===== config.mk =====
export PLATFORM = ihp-sg13g2
export DESIGN_NAME = te_cmp
export DESIGN_NICKNAME = d
export VERILOG_FILES = /design/src/rtl/te_pkg.sv /design/src/rtl/cmp.sv /design/src/rtl/te.sv /design/src/rtl/te_cmp.sv
export SDC_FILE = /design/constraint.sdc
export NUM_CORES = 1
export LEC_CHECK = 0
export BUFFER_PORTS_ARGS = -buffer_cell sg13g2_buf_2
export CORE_AREA = 20 20 83 86
export DETAILED_ROUTE_END_ITERATION = 10
export DIE_AREA = 0 0 103 106
export GPL_TIMING_DRIVEN = 0
export PLACE_DENSITY = 0.43
export SLEW_MARGIN = 20
export SYNTH_ARGS = -nofsm -noshare
export SYNTH_HDL_FRONTEND = slang
export SYNTH_SLANG_ARGS = --single-unit

===== constraint.sdc =====
create_clock -name clk -period 0.8 [get_ports clk]
set_clock_uncertainty 0.05 [all_clocks]
set_input_delay 0.12 -clock clk [delete_from_list [all_inputs] [get_ports clk]]
set_output_delay 0.12 -clock clk [all_outputs]
set_load 0.02 [all_outputs]

===== src/rtl/te_pkg.sv =====
// Shared definitions for the temporal-coding comparator slice.
// DEF_BITS is the default operand width; SPAN is the number of cycles one
// phase can encode and PERIOD the minimum number of cycles tin is held.
package te_pkg;

  localparam int DEF_BITS = 2;
  localparam int SPAN     = 2 ** DEF_BITS;
  localparam int PERIOD   = SPAN + 1;

  typedef logic [DEF_BITS-1:0] te_cnt_t;

endpackage : te_pkg


===== src/rtl/cmp.sv =====
// Registered edge-order latch. Records 1 only when y's edge is seen strictly
// before x's edge; a tie or x first leaves 0, and once both edges have
// arrived the decision is held.
module cmp (
  input  logic clk,
  input  logic rst_n,
  input  logic x,
  input  logic y,
  output logic out
);

  // Update the ordering decision from the current pair of edge levels.
  always_ff @(posedge clk or negedge rst_n) begin
    if (!rst_n) begin
      out <= 1'b0;
    end else begin
      unique case ({x, y})
        2'b00:   out <= 1'b0;
        2'b01:   out <= 1'b1;
        2'b10:   out <= 1'b0;
        default: out <= out;
      endcase
    end
  end

endmodule : cmp


===== src/rtl/te.sv =====
// Temporal encoder: converts an unsigned operand into an edge time.
// On every tin toggle the operand is captured into a down-counter; the
// output takes the new tin value once the counter has run out, so the
// output edge lands operand+1 cycles after the toggle is sampled.
module te
  import te_pkg::*;
#(
  parameter int BITS = DEF_BITS
) (
  input  logic            clk,
  input  logic            rst_n,
  input  logic            tin,
  input  logic [BITS-1:0] d,
  output logic            q
);

  logic            tin_q;
  logic [BITS-1:0] cnt;

  // Toggle detection, operand capture and countdown towards the output edge.
  // NOTE: sequential state uses non-blocking assignments so every register
  // samples pre-edge values and the block order never changes behaviour.
  always_ff @(posedge clk or negedge rst_n) begin
    if (!rst_n) begin
      tin_q <= 1'b0;
      cnt   <= '0;
      q     <= 1'b0;
    end else begin
      tin_q <= tin;
      if (tin != tin_q) begin
        // New phase: the operand is only looked at on this cycle.
        cnt <= d;
      end else if (q != tin_q) begin
        // Encoding in progress: emit the edge once the count is spent.
        if (cnt == '0) q <= tin_q;
        else           cnt <= cnt - 1'b1;
      end
    end
  end

endmodule : te


===== src/rtl/te_cmp.sv =====
// Race-logic comparator: tout = (a > b) once both encoded edges are in.
// Optional feature macro TE_CMP_DUAL_PHASE_EN: when defined, a second
// comparator watches the falling edges so every tin phase gives a result;
// otherwise only rising (tin=1) phases are meaningful.
module te_cmp
  import te_pkg::*;
#(
  parameter int BITS = DEF_BITS
) (
  input  logic            clk,
  input  logic            rst_n,
  input  logic            tin,
  input  logic [BITS-1:0] a,
  input  logic [BITS-1:0] b,
  output logic            ta,
  output logic            tb,
  output logic            tout
);

  logic out_r;

  te #(.BITS(BITS)) u_te_a (
    .clk   (clk),
    .rst_n (rst_n),
    .tin   (tin),
    .d     (a),
    .q     (ta)
  );

  te #(.BITS(BITS)) u_te_b (
    .clk   (clk),
    .rst_n (rst_n),
    .tin   (tin),
    .d     (b),
    .q     (tb)
  );

  // Rising phase: ta/tb go 0->1, the later edge belongs to the larger value.
  cmp u_cmp_r (
    .clk   (clk),
    .rst_n (rst_n),
    .x     (ta),
    .y     (tb),
    .out   (out_r)
  );

`ifdef TE_CMP_DUAL_PHASE_EN
  logic out_f;

  // Falling phase: invert so the encoded 1->0 edges look like rising edges.
  cmp u_cmp_f (
    .clk   (clk),
    .rst_n (rst_n),
    .x     (~ta),
    .y     (~tb),
    .out   (out_f)
  );

  // Raw tin selects the comparator belonging to the current phase.
  assign tout = tin ? out_r : out_f;
`else
  assign tout = out_r;
`endif

endmodule : te_cmp


# Word level (Yosys, flattened, before mapping)
# Index checks and enable logic that the tools add are counted.
op_classes:
  bitwise: 1
  muxes: 7
  n_eq_ne: 7
  addsub: 2
  n_reduce_logical: 11
ops:
  columns: ["operator", "n"]
  rows:
  - ["two-way mux 2 bit", 6]
  - ["logical NOT 2 bit", 3]
  - ["AND reduction 3 bit", 2]
  - ["nonzero test 2 bit", 3]
  - ["AND reduction 2 bit", 2]
  - ["subtractor 2 x 1 -> 2 bit (second input constant)", 2]
  - ["!= test 1 bit", 3]
  - ["equality test 2 x 1 -> 1 bit (second input constant)", 1]
  - ["equality test 2 bit (second input constant)", 1]
  - ["!= test 2 x 1 -> 1 bit (second input constant)", 1]
  - ["!= test 2 bit (second input constant)", 1]
  - ["case mux 1 bit (2 select lines)", 1]
  - ["OR reduction 2 bit", 1]
  - ["inverter 1 bit", 1]
totals:
  wordCells: 34
  regBits: 8

# Logic depth before layout (Yosys ltp)
# Gate-level depths: netlist of the first run.
logic_depth:
  depth_word: 4
  ltp_mapped: 3
  depth_no_buf: 3

# Hierarchy
# From an unflattened synthesis of the first run, not the netlist that was laid out.
unflattened:
  hier_cells: 57
  area_unflattened_um2: 876.3
modules_own_cells:
  columns: ["module", "cells_each", "area_each_um2", "instances"]
  rows:
  - ["te", 27, 404.6, 2]
  - ["cmp", 3, 67.1, 1]

# Worst setup path before layout of the first run
# Ideal clock, no wire load.
synth_path:
  path_kind: "reg-to-reg"
  from: "register u_te_b.tin_q (netlist name)"
  to: "register u_te_a.cnt[1]"
  required_time_ns: 0.625
  slack_ns: 0.037
  setup_ns: 0.125
  arrival_time_ns: 0.588
  period_less_slack_ns: 0.763
  path_stages_with_launch: 4
  path_buffers: 0
  path_cell_list: "dfrbpq_1 > xor2_1 > or2_1 > a22oi_1"
synth_lines:
  columns: ["item", "line_no", "text"]
  rows:
  - ["to (signal assigned)", "te.sv:36", "else cnt <= cnt - 1'b1;"]
  - ["to (decl)", "te.sv:18", "logic [BITS-1:0] cnt;"]

==> out/results.ini, run 1 <==
[timing]
finalWorstSetupSlack_ns=0.0392
setup_tns_ns=0
max_freq_mhz=1310
min_period_over_period_pct=95.1
setup_viol=0
tightest_slew_ns=0.133
finalMaxSlewViolations=0
relSlewSlack_pct=94.7
rsz0062_at_grt=true
fanout_violations=0
hold_viol_final=0
period_minus_slack_ns=0.761

[critical_path]
cp_slowest_cell=dfrbpq_2
end_kind=register
crit_type=reg2reg
max_stage_delay_ns=0.21
worst_setup_path_start_kind=register
crit_arrival_ns=0.74
crit_fanout=5
worstPathRequired_ns=0.78
crit_chain=xor2_1, buf_2, or2_1, a22oi_1

[clocking]
cts_made_buffers=3
clk_pin_slew_ns=0.05
clk_latency_ns=0.15
cts_tree=built
cts.hold.buffers_added=0
cts_buffer_depth=2
htreeDepth=1
cts-root-buf=buf_2
clock-sinks=8

[yosys]
ys_seq_elements=8
ys_types=16
synth_largest_area_cell=dfrbpq_1
synth_nets=53
avgSynthCellArea_sq_um=16.6
ys_seq_area_share_pct=51.4
synthTopCellsByArea=dfrbpq_1 51%, a221oi_1 9.5%, a21oi_1 6.0%
synth_cells=46
synth_top_area_share_pct=51.4
yosys_warnings=1
netlist_area_sq_um=762

[place]
port_buffers=9
hpwl_um=1040
placed_area_sq_um=844
globalplace.congestion=0.458
dp_worst_setup_slack_ns=-0.106
dp.cells=55

[routing]
wl_um=1400
ant_nets=0
route.vias.total=359
drc=0
wl_per_cell_um=23.0
drtIter0Drc=11
vias_per_cell=5.89
dr.pass1.iters=3

[power]
leakagePower_nw=183
p_per_area_nw_per_um2=1260
peakVddDrop_v=0.00946

[global_routing]
antenna_found_initial=0
grt_pass1_wl_um=2310
grt-ovfl-total=0
grt_pass1_vias=395
gr-usage-all-layers_pct=2.05
grt_start_max_net_pins=9

[final_layout]
insertedDiodeCount=0
syn_to_final_growth_pct=17.6
drive_gt1_share_pct=27.9
fill_cells=267
seq_area_sq_um=394
final_nets=70
finalNonFillerCells=61
multi_input_comb_area_sq_um=332
finalInstanceArea_sq_um=896

[job]
cap_violations=0

[floorplanning]
io-pin-count=10
die_h_um=106
start_util_pct=20.2
coreArea_sq_um=3770
dieArea_sq_um=10900
row_count=16
n_tap_cell=0
die_w_um=103

[outcome]
status=complete, no violations

[min_path]
worstHoldPathType=in2reg

flip-flops by register name (all words and copies together), names as in the netlist:
| name | cells |
|---|---|
| u_te_b.tin_q | 1 |
| u_te_b.cnt | 2 |
| u_te_b.q | 1 |
| u_te_a.cnt | 2 |
| u_cmp_r.out | 1 |
| u_te_a.q | 1 |
synthesized netlist by cell type (all sizes together):
cell / n
a22oi: 1
a221oi: 5
and2: 1
or2: 1
dfrbpq: 8
nor2: 6
inv: 7
a21oi: 5
nand2: 3
nor2b: 2
mux2: 2
o21ai: 2
or3: 2
xor2: 1
worst paths after layout:
path / from / end / slack (ns) / cells past startpoint
min in group asynchronous: rst_n / u_te_b.tin_q / 0.18 / 1
max in group asynchronous: rst_n / u_te_b.cnt[0] / 0.49 / 1
hold / removal: tin / u_te_b.tin_q / 0.05 / 1
setup reg to reg: u_te_b.tin_q / u_te_a.cnt[1] / 0.04 / 4
setup / recovery: u_te_b.tin_q / u_te_a.cnt[1] / 0.04 / 4
hold reg to reg: u_cmp_r.out / u_cmp_r.out / 0.24 / 2
worst max-delay path: cells and delay by family, from the launching register on:
kind	cells	cell delay (ns)
AO/OA/AOI/OAI	1	0.07
buffers and inverters	1	0.10
AND/OR/NAND/NOR	1	0.10
flip-flops	1	0.21
XOR/XNOR	1	0.10
routing by layer:
| metal | GRT usage (%) | up-vias | wire [um] |
|---|---|---|---|
| Metal1 | - | 200 | - |
| Metal2 | 4.37 | 159 | 684 |
| Metal3 | 3.88 | 0 | 720 |
| Metal4 | 0 | 0 | 0 |
| Metal5 | 0 | - | 0 |
power by group:
part	total (W)	internal [W]	switching, W
registers	0.000739	0.000665	0.0000741
logic	0.000227	0.000115	0.000112
clock network	0.000159	0.0000741	0.0000847
through the flow:
step	power, W	hold WS, ns	utilization, %
final	0.00112	0.0510	23.8
after CTS	0.00114	0.0471	23.6
after global routing	0.00119	0.0449	23.8
after global placement	0.000963	0.215	22.4
after floorplan	0.000884	0.102	-
after detailed placement	0.000968	0.215	22.4
layout make-up:
type / instances / share of cell area (%)
clock buffer: 3 / 3.04
inverter: 7 / 4.25
timing repair buffer: 12 / 11.7
multi-input combinational: 31 / 37.0
sequential: 8 / 43.9
logic make-up (layout without fill, tap and decap cells):
logic type / after synthesis / count (layout) / share of synthesized area, %
xor+xnor: 1 / 1 / 1.90
compound gates: 13 / 13 / 19.3
simple gates: 15 / 15 / 17.6
buf+inv: 7 / 22 / 5.00
mux: 2 / 2 / 4.76
flops: 8 / 8 / 51.4
placed cells by master (no fill, tap or decap):
cell       n
or2_1      1
and2_2     1
nand2_1    3
mux2_1     2
buf_1      2
dfrbpq_1   7
a22oi_1    1
dfrbpq_2   1
a21oi_1    5
nor2b_1    2
o21ai_1    2
buf_2     13
xor2_1     1
a221oi_1   5
or3_2      1
or3_1      1
inv_1      7
nor2_1     5
nor2_2     1
what timing repair did:
item	4_1_cts	5_1_grt
resized for setup	1	0
pin swaps	1	2
setup buffers	2	1
setup endpoints to repair	4	3
endpoints found under the hold margin	0	0
Note: power is estimated with default switching activity, not from simulation.
==> run 2: changes to the inputs <==
--- a/config.mk
+++ b/config.mk
@@ -10,8 +10,9 @@
 export DETAILED_ROUTE_END_ITERATION = 10
 export DIE_AREA = 0 0 103 106
 export GPL_TIMING_DRIVEN = 0
-export PLACE_DENSITY = 0.43
+export PLACE_DENSITY = 0.46
 export SLEW_MARGIN = 20
 export SYNTH_ARGS = -nofsm -noshare
 export SYNTH_HDL_FRONTEND = slang
+export SYNTH_HIERARCHICAL = 1
 export SYNTH_SLANG_ARGS = --single-unit
==> run 2 against run 1 <==
Compared with the run above:
- sequential share of layout area shrank 4.1 points
- sequential cell count grew 1
- count of clock-buffer cells in the layout stayed put
- cell area up 26%
- critical endpoint is now u_te_b/cnt[1]
- largest power group unchanged
==> out/results.ini, run 2 <==
[outcome]
status=complete, no violations

[final_layout]
finalNonFillerCells=83  ; +36%
seq_area_sq_um=450  ; +14%
drive_gt1_share_pct=24.1  ; -3.8 points
fill_cells=268  ; +0.37%
multi_input_comb_area_sq_um=406  ; +22%
final_cell_mix=12 x buf_2, 11 x buf_1, 10 x o21ai_1, 7 x inv_1
insertedDiodeCount=0  ; unchanged
reg.largest.list=u_te_a/cnt (2), u_te_b/cnt (2)
final_nets=91  ; +30%
final_common_cell=buf_2
syn_to_final_growth_pct=29.0
final_util_pct=30.0  ; +6.2 points

[critical_path]
worstPathRequired_ns=0.79  ; about the same
crit_arrival_ns=0.76  ; +0.02 ns
crit_chain=xnor2_1, mux2_1, o21ai_1, inv_1
path_delay_family=flip-flops
cp_slowest_cell=dfrbpq_2
max_stage_delay_ns=0.23  ; +0.02 ns
crit_type=reg2reg
critPathBufInv=1  ; unchanged
crit_fanout=6  ; +1
end_kind=register
worst_setup_path_start_kind=register

[global_routing]
antenna_found_initial=0  ; unchanged
gr-usage-all-layers_pct=2.06  ; +0.0096 points
grt_pass1_wl_um=2520  ; +9.0%
grt_start_max_net_pins=9  ; unchanged
grt-ovfl-total=0  ; unchanged
grt_pass1_vias=455  ; +15%

[floorplanning]
row_count=16  ; unchanged
dieArea_sq_um=10900  ; unchanged
die_w_um=103  ; unchanged
n_tap_cell=0  ; unchanged
coreArea_sq_um=3770  ; unchanged
io-pin-count=10  ; unchanged
start_util_pct=23.2  ; +3.0 points
die_h_um=106  ; unchanged

[routing]
ant_nets=0  ; unchanged
drtIter0Drc=11  ; unchanged
wl_metal2_um=851  ; +24%
wl_per_cell_um=19.5  ; -15%
wl_um=1620  ; +15%
wl_metal3_um=763  ; +6.0%
dr.pass1.iters=4  ; +1
dr_wl_metal4_um=4  ; +4 um
route.vias.total=453  ; +26%
vias_per_cell=5.46  ; -7.3%
drc=0  ; unchanged

[yosys]
synth_top_area_share_pct=50.3  ; -1.1 points
synthTopCellsByArea=dfrbpq_1 50%, o21ai_1 10%, nor2b_1 6.2%
yosys.area_share.simple_pct=25.7  ; +8.1 points
synth_comb_area_leader=simple AND/OR/NAND/NOR gates
netlist_top_cells_count=10 x o21ai_1, 9 x dfrbpq_1, 6 x inv_1, 6 x nor2b_1, 5 x nand2b_1
avgSynthCellArea_sq_um=15.4  ; -7.2%
synth-compound-area-share_pct=12.8  ; -6.5 points
ys_types=13  ; -3
synth_largest_area_cell=dfrbpq_1
synth_cells=57  ; +24%
synth_nets=64  ; +21%
synth-xor-area-share_pct=3.31  ; +1.4 points
yosys_warnings=6  ; +5
yosysMostFrequentCell=o21ai_1
ys_seq_elements=9  ; +1
ys.flop_type=dfrbpq_1
netlist_area_sq_um=876  ; +15%
muxShareOfSynthArea_pct=4.14  ; -0.62 points
ys_seq_area_share_pct=50.3  ; -1.1 points

[clocking]
clk_pin_slew_ns=0.05  ; about the same
clock-sinks=9  ; +1
clk_latency_ns=0.15  ; about the same
cts_tree=built
htreeDepth=1  ; unchanged
cts_buffer_depth=2  ; unchanged
cts-root-buf=buf_2
cts_made_buffers=3  ; unchanged

[timing]
fanout_violations=0  ; unchanged
rsz0062_at_grt=true
max_freq_mhz=1300  ; -1.1%
tightest_slew_ns=0.230  ; +0.0967 ns
min_period_over_period_pct=96.2  ; +1.1 points
finalMaxSlewViolations=0  ; unchanged
period_minus_slack_ns=0.769  ; +0.00850 ns
finalWorstSetupSlack_ns=0.0307  ; -0.00850 ns
relSlewSlack_pct=90.8  ; -3.9 points
setup_viol=0  ; unchanged
setup_tns_ns=0  ; unchanged
hold_viol_final=0  ; unchanged

[min_path]
worstHoldPathType=in2async

[place]
globalplace.congestion=0.492  ; +7.5%
dp_worst_setup_slack_ns=-0.115  ; -0.00850 ns
port_buffers=9  ; unchanged
hpwl_um=1220  ; +17%
dp.cells=71  ; +29%

[power]
peakVddDrop_v=0.00643  ; -32%
p_per_area_nw_per_um2=1150  ; -8.7%
leakagePower_nw=169  ; -7.8%

[job]
cap_violations=0  ; unchanged

run 2: changes by cell type in the layout (fill, tap and decap cells not counted), moves of 3 or more:
cell,change
a21oi_1,-5
a221oi_1,-5
buf_1,+9
dfrbpq_1,-3
dfrbpq_2,+4
nand2b_1,+5
nand3_1,+4
nor2b_1,+3
nor3_1,+4
o21ai_1,+8
run 2: final cells by class:
class	count	area share (%)
flip-flops and latches	9	39.8
clock buffers	3	2.41
inverters	6	2.89
clock inverters	1	0.482
multi-input cells	42	36.0
repair buffers	22	18.5
run 2: where the power goes:
group          switching, W  total [W]  internal (W)
Combinational      0.000157   0.000349      0.000192
Sequential        0.0000523   0.000778      0.000726
Clock             0.0000895   0.000168     0.0000780
run 2: metal layers:
metal   global-route usage (%)  share of wire [%]
Metal4                       0               0.25
Metal2                    5.29                 53
Metal3                    3.26                 47
Metal5                       0                  0
run 2: per-stage QoR:
step                hold slack [ns]  area (sq um)  power, W
floorplan                     0.102           876  0.000958
global placement              0.263           958   0.00105
detailed placement            0.239           994   0.00107
CTS                          0.0755          1030   0.00125
global route                 0.0636          1130   0.00137
finish                       0.0790          1130   0.00129
run 2: cells by family after synthesis:
logic type / Yosys count
buffers and inverters: 6
and+or+nand+nor: 26
AOI/OAI and AO/OA: 12
DFF: 9
xor gates and xnor gates: 2
muxes: 2
run 2: path summary, 6_finish.rpt:
kind / startpoint / end / slack, ns / depth (start not counted)
max: u_te_b/tin_q / u_te_b/cnt[1] / 0.03 / 4
min: rst_n / u_te_b/tin_q / 0.08 / 1
max reg2reg: u_te_b/tin_q / u_te_b/cnt[1] / 0.03 / 4
min reg2reg: u_te_a/cnt[0] / u_te_a/cnt[1] / 0.30 / 2
max in group asynchronous: rst_n / u_te_b/cnt[1] / 0.33 / 2
min in group clk: b[0] / u_te_b/cnt[0] / 0.12 / 3
run 2: repair_timing:
item | in CTS | in global routing
setup buffers | 0 | 8
gates resized for setup | 4 | 8
gates cloned | 0 | 0
pin swaps | 0 | 5
endpoints found under the setup margin | 5 | 4
hold buffers | 0 | 0
